File: config.mk
export PLATFORM = asap7
export DESIGN_NAME = demux8_2_stream
export DESIGN_NICKNAME = d
export VERILOG_FILES = /design/src/rtl/demux8_2_stream.sv
export SDC_FILE = /design/constraint.sdc
export NUM_CORES = 1
export LEC_CHECK = 0
export ABC_AREA = 1
export BUFFER_PORTS_ARGS = -buffer_cell BUFx2_ASAP7_75t_R
export CORE_MARGIN = 0.5
export CORE_UTILIZATION = 60
export CORNER = WC
export CTS_BUF_LIST = BUFx16f_ASAP7_75t_R
export DETAILED_ROUTE_END_ITERATION = 8
export GPL_TIMING_DRIVEN = 0
export PLACE_DENSITY = 0.84
export SETUP_SLACK_MARGIN = 30.0
export SYNTH_ARGS = -nofsm -noshare
export SYNTH_HDL_FRONTEND = slang
export SYNTH_SLANG_ARGS = --single-unit
File: constraint.sdc
# times in ps, capacitances in fF
create_clock -name clk -period 560 [get_ports clk]
set_input_delay 56 -clock clk [delete_from_list [all_inputs] [get_ports clk]]
set_output_delay 56 -clock clk [all_outputs]
set_load 3 [all_outputs]
File: src/rtl/demux8_2_stream.sv
// demux8_2_stream: routes one valid/ready byte stream into two buffered outputs with per-channel counters
module demux8_2_stream_fifo #(
  parameter int WIDTH = 8,
  parameter int DEPTH = 2
) (
  input  logic             clk,
  input  logic             rst_n,
  input  logic             push,
  input  logic [WIDTH-1:0] wdata,
  input  logic             pop,
  output logic             full,
  output logic             valid,
  output logic [WIDTH-1:0] rdata
);
  localparam int AW = $clog2(DEPTH);
  logic [WIDTH-1:0] mem [DEPTH];
  logic [AW-1:0] wp, rp;
  logic [AW:0] cnt;
  assign full = cnt == (AW+1)'(DEPTH);
  assign valid = cnt != '0;
  assign rdata = mem[rp];
  always_ff @(posedge clk or negedge rst_n) begin
    if (!rst_n) begin
      wp <= '0;
      rp <= '0;
      cnt <= '0;
      for (int i = 0; i < DEPTH; i++) mem[i] <= '0;
    end else begin
      if (push) begin
        mem[wp] <= wdata;
        wp <= wp + 1'b1;
      end
      if (pop) rp <= rp + 1'b1;
      cnt <= cnt + (AW+1)'(push) - (AW+1)'(pop);
    end
  end
endmodule

module demux8_2_stream #(
  parameter int WIDTH = 8,
  parameter int DEPTH = 2,
  parameter int CNT_W = 16
) (
  input  logic             clk,
  input  logic             rst_n,
  input  logic [WIDTH-1:0] in_data,
  input  logic             in_sel,
  input  logic             in_valid,
  output logic             in_ready,
  output logic [WIDTH-1:0] a_data,
  output logic             a_valid,
  input  logic             a_ready,
  output logic [WIDTH-1:0] b_data,
  output logic             b_valid,
  input  logic             b_ready,
  output logic [CNT_W-1:0] a_count,
  output logic [CNT_W-1:0] b_count
);
  logic full_a, full_b, push_a, push_b;
  // ready reflects only pre-edge fullness, so a simultaneous pop never lets a byte through a full FIFO
  assign in_ready = in_sel ? !full_a : !full_b;
  assign push_a = in_valid && in_sel && !full_a;
  assign push_b = in_valid && !in_sel && !full_b;
  demux8_2_stream_fifo #(.WIDTH(WIDTH), .DEPTH(DEPTH)) u_a (
    .clk(clk), .rst_n(rst_n), .push(push_a), .wdata(in_data),
    .pop(a_valid && a_ready), .full(full_a), .valid(a_valid), .rdata(a_data)
  );
  demux8_2_stream_fifo #(.WIDTH(WIDTH), .DEPTH(DEPTH)) u_b (
    .clk(clk), .rst_n(rst_n), .push(push_b), .wdata(in_data),
    .pop(b_valid && b_ready), .full(full_b), .valid(b_valid), .rdata(b_data)
  );
  always_ff @(posedge clk or negedge rst_n) begin
    if (!rst_n) begin
      a_count <= '0;
      b_count <= '0;
    end else begin
      if (push_a) a_count <= a_count + 1'b1;
      if (push_b) b_count <= b_count + 1'b1;
    end
  end
endmodule
File: asap7_excerpts/config.mk
# Some lines of asap7/config.mk
# The design's config.mk overrides what is set with ?=.
export DONT_USE_CELLS          = *x1p*_ASAP7* *xp*_ASAP7*
export DONT_USE_CELLS          += SDF* ICG*
export PLACE_DENSITY ?= 0.60
export MIN_ROUTING_LAYER       ?= M2
export MIN_CLK_ROUTING_LAYER   ?= M4
export MAX_ROUTING_LAYER       ?= M7
File: asap7_excerpts/tech.lef
# Some lines of asap7/lef/asap7_tech_1x_201209.lef
LAYER M2
  TYPE ROUTING ;
  DIRECTION HORIZONTAL ;
  WIDTH 0.018 ;
  PITCH 0.045 0.036 ;
END M2
LAYER M3
  TYPE ROUTING ;
  DIRECTION VERTICAL ;
  PITCH 0.036 ;
  WIDTH 0.018 ;
END M3
LAYER M4
  TYPE ROUTING ;
  DIRECTION HORIZONTAL ;
  PITCH 0.048 ;
  WIDTH 0.024 ;
END M4
LAYER M5
  TYPE ROUTING ;
  DIRECTION VERTICAL ;
  PITCH 0.048 ;
  WIDTH 0.024 ;
END M5
LAYER M6
  TYPE ROUTING ;
  DIRECTION HORIZONTAL ;
  PITCH 0.064 ;
  WIDTH 0.032 ;
END M6
LAYER M7
  TYPE ROUTING ;
  DIRECTION VERTICAL ;
  PITCH 0.064 ;
  WIDTH 0.032 ;
  TYPE ROUTING ;
  DIRECTION VERTICAL ;
END M7
# Some lines of asap7/lef/asap7sc7p5t_28_R_1x_220121a.lef
SITE asap7sc7p5t
  CLASS CORE ;
  SIZE 0.054 BY 0.270 ;
END asap7sc7p5t
File: asap7_excerpts/setRC.tcl
# Some lines of asap7/setRC.tcl
# kohm/um and fF/um, for estimates until the routed wires are extracted.
set_layer_rc -layer M2 -resistance 4.62311E-02 -capacitance 1.84542E-01
set_layer_rc -layer M3 -resistance 3.63251E-02 -capacitance 1.53955E-01
set_layer_rc -layer M4 -resistance 2.03083E-02 -capacitance 1.89434E-01
set_layer_rc -layer M5 -resistance 1.93005E-02 -capacitance 1.71593E-01
set_layer_rc -layer M6 -resistance 1.18619E-02 -capacitance 1.76146E-01
set_layer_rc -layer M7 -resistance 1.25311E-02 -capacitance 1.47030E-01
set_wire_rc -signal -resistance 3.23151E-02 -capacitance 1.73323E-01
set_wire_rc -clock -resistance 5.13971E-02 -capacitance 1.44549E-01
File: asap7_excerpts/cells.lib
/* Excerpt of the cell library that the flow read, with its values unchanged. It holds, for a
   selection of cell families, the type with the most instances after synthesis of the first run. It
   also covers part of the worst setup path after synthesis of the first run. Some of that path's
   arcs have their delay table, with only the index points near the path's slews and loads. The
   other tables are samples, cut to their first index points. Units and nominal conditions, the same
   in each file, are given once. Everything else is left out. */
/* asap7/lib/NLDM/asap7sc7p5t_AO_RVT_SS_nldm_211120.lib.gz */
library (asap7sc7p5t_AO_RVT_SS_nldm_211120) {
  delay_model : table_lookup;
  capacitive_load_unit (1,ff);
  leakage_power_unit : "1pW";
  time_unit : "1ps";
  voltage_unit : "1V";
  nom_temperature : 100;
  nom_voltage : 0.63;
  operating_conditions (PVT_0P63V_100C) {
    process : 1;
    temperature : 100;
    voltage : 0.63;
  }
  lu_table_template (delay_template_7x7_x1) {
    variable_1 : input_net_transition;
    variable_2 : total_output_net_capacitance;
  }
  cell (AOI21x1_ASAP7_75t_R) {
    area : 0.11664;
    pin (Y) {
      direction : output;
      function : "(!A1 * !B) + (!A2 * !B)";
      timing () {
        related_pin : "A2";
        timing_sense : negative_unate;
        timing_type : combinational;
        cell_fall (delay_template_7x7_x1) {
          index_1 ("10, 20, 40");
          index_2 ("1.44, 2.88, 5.76, 11.52");
          values ( \
            "15.3691, 21.7282, 34.3128, 59.4333", \
            "18.0327, 24.4116, 37.0325, 62.1217", \
            "22.541, 29.6529, 42.3561, 67.3066" \
          );
        }
      }
    }
    pin (A1) {
      direction : input;
      capacitance : 1.02945;
    }
    pin (A2) {
      direction : input;
      capacitance : 0.885352;
    }
    pin (B) {
      direction : input;
      capacitance : 1.06635;
    }
  }
}
/* asap7/lib/NLDM/asap7sc7p5t_INVBUF_RVT_SS_nldm_220122.lib.gz */
library (asap7sc7p5t_INVBUF_RVT_SS_nldm_211120) {
  lu_table_template (delay_template_7x7_x1) {
    variable_1 : input_net_transition;
    variable_2 : total_output_net_capacitance;
  }
  cell (BUFx12f_ASAP7_75t_R) {
    area : 0.26244;
    pin (Y) {
      direction : output;
      function : "A";
      timing () {
        related_pin : "A";
        timing_sense : positive_unate;
        timing_type : combinational;
        cell_fall (delay_template_7x7_x1) {
          index_1 ("40, 80");
          index_2 ("5.76, 11.52");
          values ( \
            "35.9052, 39.4659", \
            "45.8674, 49.6192" \
          );
        }
      }
    }
    pin (A) {
      direction : input;
      capacitance : 2.17579;
    }
  }
  cell (INVx1_ASAP7_75t_R) {
    area : 0.04374;
    leakage_power () {
      value : 707.158;
    }
    pin (Y) {
      direction : output;
      function : "!A";
    }
    pin (A) {
      direction : input;
      capacitance : 0.578766;
    }
  }
}
/* asap7/lib/NLDM/asap7sc7p5t_SEQ_RVT_SS_nldm_220123.lib */
library (asap7sc7p5t_SEQ_RVT_SS_nldm_220123) {
  lu_table_template (delay_template_7x7) {
    variable_1 : input_net_transition;
    variable_2 : total_output_net_capacitance;
  }
  power_lut_template (passive_power_template_7x1) {
    variable_1 : input_transition_time;
  }
  cell (DFFASRHQNx1_ASAP7_75t_R) {
    area : 0.37908;
    leakage_power () {
      value : 4004.39;
    }
    pin (QN) {
      direction : output;
      function : "IQN";
      timing () {
        related_pin : "CLK";
        timing_sense : non_unate;
        timing_type : rising_edge;
        cell_fall (delay_template_7x7) {
          index_1 ("5, 10, 20");
          index_2 ("2.88, 5.76");
          values ( \
            "103.894, 124.444", \
            "105.75, 126.286", \
            "109.433, 129.978" \
          );
        }
      }
    }
    pin (CLK) {
      direction : input;
      capacitance : 0.433982;
      internal_power () {
        when : "(!D * !RESETN * !SETN * !QN)";
        rise_power (passive_power_template_7x1) {
          index_1 ("5, 10, 20");
          values ( \
            "0.212268, 0.210696, 0.208206" \
          );
        }
      }
    }
    pin (D) {
      direction : input;
      capacitance : 0.527811;
    }
    pin (RESETN) {
      direction : input;
      capacitance : 0.704025;
    }
    pin (SETN) {
      direction : input;
      capacitance : 1.02641;
    }
    ff (IQN,IQNN) {
      clear : "!SETN";
      clocked_on : "CLK";
      next_state : "!D";
      preset : "!RESETN";
    }
  }
}
/* asap7/lib/NLDM/asap7sc7p5t_SIMPLE_RVT_SS_nldm_211120.lib.gz */
library (asap7sc7p5t_SIMPLE_RVT_SS_nldm_211120) {
  lu_table_template (delay_template_7x7_x1) {
    variable_1 : input_net_transition;
    variable_2 : total_output_net_capacitance;
  }
  power_lut_template (power_template_7x7_x1) {
    variable_1 : input_transition_time;
    variable_2 : total_output_net_capacitance;
  }
  cell (NAND2x2_ASAP7_75t_R) {
    area : 0.1458;
    pin (Y) {
      direction : output;
      function : "(!A) + (!B)";
      timing () {
        related_pin : "B";
        timing_sense : negative_unate;
        timing_type : combinational;
        cell_rise (delay_template_7x7_x1) {
          index_1 ("40, 80");
          index_2 ("5.76, 11.52");
          values ( \
            "39.4848, 58.0699", \
            "52.8463, 73.075" \
          );
        }
      }
    }
    pin (A) {
      direction : input;
      capacitance : 1.79122;
    }
    pin (B) {
      direction : input;
      capacitance : 1.91095;
    }
  }
  cell (NOR2x1_ASAP7_75t_R) {
    area : 0.08748;
    leakage_power () {
      value : 1352.53;
    }
    pin (Y) {
      direction : output;
      function : "(!A * !B)";
      internal_power () {
        related_pin : "B";
        rise_power (power_template_7x7_x1) {
          index_1 ("5, 10");
          index_2 ("0.72, 1.44");
          values ( \
            "0.179063, 0.181669", \
            "0.174262, 0.177388" \
          );
        }
      }
    }
    pin (A) {
      direction : input;
      capacitance : 0.940205;
    }
    pin (B) {
      direction : input;
      capacitance : 0.955654;
    }
  }
  cell (NOR2x2_ASAP7_75t_R) {
    area : 0.1458;
    pin (Y) {
      direction : output;
      function : "(!A * !B)";
      timing () {
        related_pin : "B";
        timing_sense : negative_unate;
        timing_type : combinational;
        cell_fall (delay_template_7x7_x1) {
          index_1 ("20, 40, 80");
          index_2 ("5.76, 11.52, 23.04");
          values ( \
            "26.5561, 40.7421, 68.6444", \
            "34.0992, 48.1849, 76.2921", \
            "46.5631, 63.4651, 91.5749" \
          );
        }
      }
    }
    pin (A) {
      direction : input;
      capacitance : 1.81013;
    }
    pin (B) {
      direction : input;
      capacitance : 1.92722;
    }
  }
}
---- The excerpt's cells in the synthesized netlist of the first run ----
cells by type
  library cell      number  area (um^2)
  DFFASRHQNx1       72      27.294
  NOR2x1            65      5.686
  INVx1             52      2.274
  AOI21x1           17      1.983
  NAND2x2           3       0.437
  NOR2x2            3       0.437
  BUFx12f           1       0.262
  other types (15)  167     18.356
  all cells         380     56.731

---- Worst setup path after synthesis of the first run, arc by arc ----
No wires, ideal clock.
start of the path
  path type ............................... register to register
  launch clock arrival .................... 0.0 ps
arcs
  library cell  pins       edges         input slew (ps)  load (fF)  arc delay (ps)
  DFFASRHQNx1   CLK -> QN  rise -> fall  0.0              3.96       109.7
  INVx2         A -> Y     fall -> rise  70.2             1.43       23.7
  AOI21x1       A2 -> Y    rise -> fall  28.8             3.01       27.3
  NAND2x2       B -> Y     fall -> rise  49.9             8.30       51.1
  NOR2x2        B -> Y     rise -> fall  70.4             7.90       49.6
  BUFx12f       A -> Y     fall -> fall  56.6             6.14       40.3
  NOR2x1        B -> Y     fall -> rise  14.9             0.53       13.7
  AO21x2        B -> Y     rise -> rise  21.1             0.53       24.8
end of the path
  arrival ................................. 340.2 ps
  required time ........................... 526.2 ps
  path slack .............................. 186.0 ps

==> metrics.txt, run 1 <==
outcome=complete, no violations; CP arrival=369 ps; Post-CTS Resized=0; Routed WL=979 um; Util after Layout=77.3%; Max-Cap Viols=0; Overflow after GRT=0; GPL Wtd Cong=0.528; Yosys top cell area share=48.1%; clk root buf=BUFx16f; H-tree levels=3; Peak VDD IR=3.96 mV; Ports=65; fmax=2350 MHz; Final min period=425 ps; CTS Buffer Depth=2; Crit. End Element=output port; initial DRC count=68; number of global-route vias before repair=3586; register area share after synthesis=48.1%; Nets=543; Die X=10.7 um; Syn Area/Cell=0.149 um^2; core area=91.3 um^2; Synthesis Warnings=1; Final Setup Violations=0; Synth Instances=380; Final Cycle Share=75.9%; Clock Skew=5.02 ps; Startpoint Class=register; ant diodes=0; Vias=3746; Setup Fix Bufs, Post-CTS=0; DRC violations left=0; Seq cells post-synth=72; area delta synth->final=24.4%; fraction of layout cells with a size suffix above 1=28.7%; Fin Setup TNS=0 ps; Die Ht=10.7 um; Worst Setup Path Type=register to output port; Worst Max-Slew Pin Slew=137 ps; FP Rows=35; R2R setup slack=148 ps; Yosys cell types=22; Sink Count=72; Slew Limit Headroom=57.1%; synthesized area=56.7 um^2; total track usage=11.3%; CTS Buf Count=9; path type of the worst min-delay path=input port to async pin; CTS clk-pin slew, worst paths=15 ps; post-route ant nets=0; CTS tree=done; first-pass GRT wire length=1620 um; Slew Viols, Final=0; Initial DRT Pass Iterations=6; via/cell ratio=6.20; dpl hpwl=732 um; Worst-Skew Late Latency=65 ps; post-synth top area cell=DFFASRHQNx1; top fanout value on the critical path=10; Leak Pwr=669 nW; Port Buffers=64; routed len/inst=1.62 um; synth top area cells=DFFASRHQNx1 (48%), NOR2x1 (10%), XOR2x2 (9.0%); largest net degree at the start of global routing=31; number of hold violations in the final report=0; CP Data Required Time=504 ps; Cell Pwr Density=9260 nW/um^2; RSZ-0062 raised after global routing=no; initial core utilization=62.1%; die area=115 um^2
[critical path, cell delays in order (launching register included)]
cell and delay [ps]:
DFFASRHQNx1 79, BUFx2 57, BUFx2 67, NOR2x1 29, AO21x1 35, BUFx2 36
[layout make-up]
cell class / instances / area (um^2)
Multi-Input combinational cell: 245 / 26.1
Sequential cell: 72 / 27.3
Clock buffer: 9 / 2.89
Timing Repair Buffer: 67 / 5.39
Inverter: 53 / 2.33
Clock inverter: 7 / 0.408
Fill cell: 454 / 20.8
Buffer: 9 / 0.962
Tap cell: 70 / 2.04
Tie cell: 72 / 3.15
[what timing repair did]
item	in CTS	in global routing
endpoints found under the hold margin	15	0
hold buffers	1	0
endpoints found under the setup margin	0	0
[layer usage]
metal / routed length, um / GRT usage, % / vias to the layer above
M1: - / - / 1398
M2: 349 / 25.9 / 2065
M3: 502 / 23.3 / 242
M4: 99 / 2.67 / 41
M5: 28 / 3.67 / 0
M6: 0 / 0 / 0
M7: 0 / 0 / -
[power by group]
part | internal [mW] | total [mW] | switching, mW | leakage (nW)
clock network | 0.0885 | 0.139 | 0.0507 | 68.6
registers | 0.185 | 0.224 | 0.0388 | 184
logic | 0.131 | 0.289 | 0.158 | 417
[synth_stat cells]
library cell and instances:
DFFASRHQNx1 72, NOR2x1 65, INVx1 52, NAND2x1 37, XOR2x2 32, AO21x1 30, AOI21x1 17, NAND3x1 15
AND3x1 14, AND2x2 13, OA21x2 9, BUFx2 4, BUFx3 3, NAND2x2 3, NOR2x2 3, OAI21x1 3
AO21x2 2, NOR3x1 2, BUFx12f 1, BUFx6f 1, INVx2 1, TIEHIx1 1
[registers in the layout, indices dropped and copies added, names as in the netlist]
signal and count:
u_b.mem 16, u_a.rp 1, b_count 16, u_a.wp 1
u_b.rp 1, u_a.mem 16, a_count 16, u_b.cnt 2
u_b.wp 1, u_a.cnt 2
[cells in the final DEF, fill, tap and decap left out]
cell type    synthesis  routed
INVx2                1       5
OAI21x1              3       3
INVx4                0       1
NAND2x1             37      37
DFFASRHQNx1         72      72
BUFx2                4      68
BUFx16f              0      11
NOR3x1               2       2
TIEHIx1              1      72
INVx1               52      54
AND2x2              13      13
NOR2x1              65      65
AO21x1              30      30
AOI21x1             17      17
AND3x1              14      14
NOR2x2               3       3
NAND3x1             15      15
BUFx6f               1       1
BUFx12f              1       1
XOR2x2              32      32
BUFx3                3       4
NAND2x2              3       3
AO21x2               2       2
OA21x2               9       9
[cells by family after synthesis]
logic type | Yosys count | synth area share, %
xor gates and xnor gates | 32 | 9.05
DFF | 72 | 48.1
AOI/OAI and AO/OA | 61 | 10.7
and+or+nand+nor | 152 | 26.2
buffers and inverters | 62 | 5.81
other | 1 | 0.0771
[through the flow]
step	instance area, um^2	power, mW	hold WS (ps)	worst slack (ps)	cells
after floorplan	59.8	0.447	27.8	186	451
after global placement	66.5	0.509	92.4	156	585
after detailed placement	67.2	0.515	69.0	153	587
after CTS	70.6	0.655	20.2	136	604
after global routing	70.6	0.674	19.2	122	604
final	70.6	0.653	19.1	135	604
[worst paths after layout]
kind / startpoint / endpoint / cells past startpoint
min reg2reg: b_count[1] / b_count[1] / 1
max: u_a.rp / a_data[6] / 5
max in group asynchronous: rst_n / u_b.mem[12] / 3
max reg2reg: u_b.cnt[1] / u_b.mem[5] / 7
min: rst_n / a_count[10] / 2
min in group clk: in_data[0] / u_b.mem[8] / 2
No activity file was read; power rests on OpenSTA's default activity.
==> run 2: changes to the inputs <==
- CORE_UTILIZATION: 60 -> 52
- PLACE_DENSITY: 0.84 -> 0.78
- clock period: 560 -> 360 ps (I/O delays scaled with it)
==> run 2 against run 1 <==
Against the previous run: global-route usage decreased by 1.2 points; critical path depth increased by 1; non-clock buffer count increased by 44; cell count increased by 8.3%; critical endpoint is now a_count[15].
==> metrics.txt, run 2 (synthesis gave the netlist of run 1 again) <==
Worst Setup Path Type=register to register; Port Buffers=64 (unchanged); Initial DRT Pass Iterations=4 (-2); CTS tree=done; Startpoint Class=register; initial DRC count=71 (+4.4%); Max-Cap Viols=0 (unchanged); Overflow after GRT=0 (unchanged); fmax=2850 MHz; post-route ant nets=0 (unchanged); switching fraction of total power=37.6% (-0.25 points); minimum hold slack=4.72 ps (-14.4 ps); Cell Pwr Density=14500 nW/um^2 (+57%); Crit. End Element=register; Peak VDD IR=6.60 mV (+67%); DRC violations left=0 (unchanged); delay of the slowest critical-path stage=95 ps (+17 ps); total track usage=10.1% (-1.2 points); top fanout value on the critical path=7 (-3); Slew Viols, Final=0 (unchanged); CTS Buffer Depth=2 (unchanged); ant diodes=0 (unchanged); RSZ-0062 raised after global routing=yes; area delta synth->final=37.7%; via/cell ratio=5.90 (-4.9%); reg2reg start=u_a.cnt[0]; Crit-path slowest cell=DFFASRHQNx1; CP arrival=383 ps (+13 ps); CP cell instances=BUFx3 -> AOI21x1 -> NAND2x2 -> NOR2x2 -> NAND2x1 -> XOR2x2; Internal Power=0.708 mW (+75%); Switching Power=0.427 mW (+73%); Clock Skew=5.65 ps (+0.629 ps); number of global-route vias before repair=3759 (+4.8%); outcome=complete, no violations; Routed WL=1070 um (+9.2%); first-pass GRT wire length=1730 um (+6.5%); Die X=11.4 um (+6.7%); Vias=3859 (+3.0%); Ports=65 (unchanged); die area=131 um^2 (+14%); clk root buf=BUFx16f; Final Cycle Share=97.4%; largest net degree at the start of global routing=31 (unchanged); Final min period=351 ps; Final Setup Violations=0 (unchanged); dpl hpwl=736 um (+0.52%); most frequent cells in the layout=BUFx2 (73), DFFASRHQNx1 (72), TIEHIx1 (72); delay-heaviest family, CP=simple AND/OR/NAND/NOR gates; CTS clk-pin slew, worst paths=16 ps (about the same); worst setup path start=u_a.cnt[0]; Worst-Skew Late Latency=66 ps (about the same); fraction of layout cells with a size suffix above 1=40.5% (+12 points); Leak Pwr=831 nW (+24%); Die Ht=11.4 um (+6.7%); most common cell after layout, fill and taps aside=BUFx2; core area=106 um^2 (+16%); Nets=587 (+8.1%); initial core utilization=53.3% (-8.8 points); sequential share of power=31.3% (-3.1 points); clock power share=19.4% (-1.9 points); Fillers=536 (+18%); Util after Layout=73.4% (-3.8 points); Worst Max-Slew Pin Slew=123 ps (-14.2 ps); CP Data Required Time=392 ps (-112 ps); path type of the worst min-delay path=input port to async pin; CTS Buf Count=9 (unchanged); GPL Wtd Cong=0.556 (+5.1%); Slew Limit Headroom=61.5% (+4.4 points); routed len/inst=1.63 um (+0.84%); Combinational Power Share=49.3% (+5.0 points); Sink Count=72 (unchanged); H-tree levels=3 (unchanged); FP Rows=38 (+8.6%); Critical path buffers and inverters=1 (-2); number of hold violations in the final report=0 (unchanged)
==> run 2: routing by layer <==
layer,routed length (um),global-route usage [%]
M7,0,0
M6,0,0
M5,30,3.05
M4,93,3.13
M3,564,20.7
M2,380,22.7
==> run 2: worst register-to-register path, delay by kind of cell (launching register included) <==
family,cells,stage delay (ps)
AO/OA/AOI/OAI,1,29
XOR/XNOR,1,52
buffers and inverters,1,40
flip-flops,1,95
AND/OR/NAND/NOR,3,100
==> run 2: path summary, 6_finish.rpt <==
path,end,cells past startpoint,slack (ps)
setup / recovery,a_count[15],6,9
hold / removal,a_count[14],2,5
setup reg to reg,a_count[15],6,9
hold reg to reg,a_count[4],1,93
max in group asynchronous,b_count[6],3,253
min in group clk,u_b.mem[3],2,12
==> run 2: power by group through the flow <==
stage | clock network [mW] | logic (mW) | registers, mW
final | 0.221 | 0.560 | 0.355
after global routing | 0.229 | 0.584 | 0.360
after CTS | 0.222 | 0.518 | 0.352
after detailed placement | 0 | 0.453 | 0.352
after global placement | 0 | 0.447 | 0.351
after floorplan | 0 | 0.357 | 0.345
==> run 2: repair_timing <==
action,CTS,global route
gates resized for setup,38,31
cloned,1,3
hold buffers,1,0
endpoints found under the hold margin,20,0
setup buffers,26,15
pin swaps,15,21
endpoints found under the setup margin,80,81
==> run 2: area by class of cell <==
cell class	instances	area, um^2	share of cell area, %
tap	76	2.22	2.84
timing repair buffer	111	10.0	12.8
clock buffer	9	2.89	3.70
multi-input combinational	245	28.1	35.9
sequential	72	27.3	34.9
inverter	53	2.39	3.06
tie	72	3.15	4.03
buffer	9	1.59	2.03
clock inverter	7	0.481	0.616
==> run 2: metrics by stage <==
step	instances	setup WS [ps]	setup TNS, ps	power (mW)	cell area (um^2)
2_1_floorplan	451	-13.5	-32.5	0.701	60.4
3_3_place_gp	591	-42.4	-504	0.798	67.3
3_5_place_dp	593	-45.4	-731	0.806	67.9
4_1_cts	637	15.3	0	1.09	75.1
5_1_grt	654	2.01	0	1.17	78.1
6_report	654	9.41	0	1.14	78.1
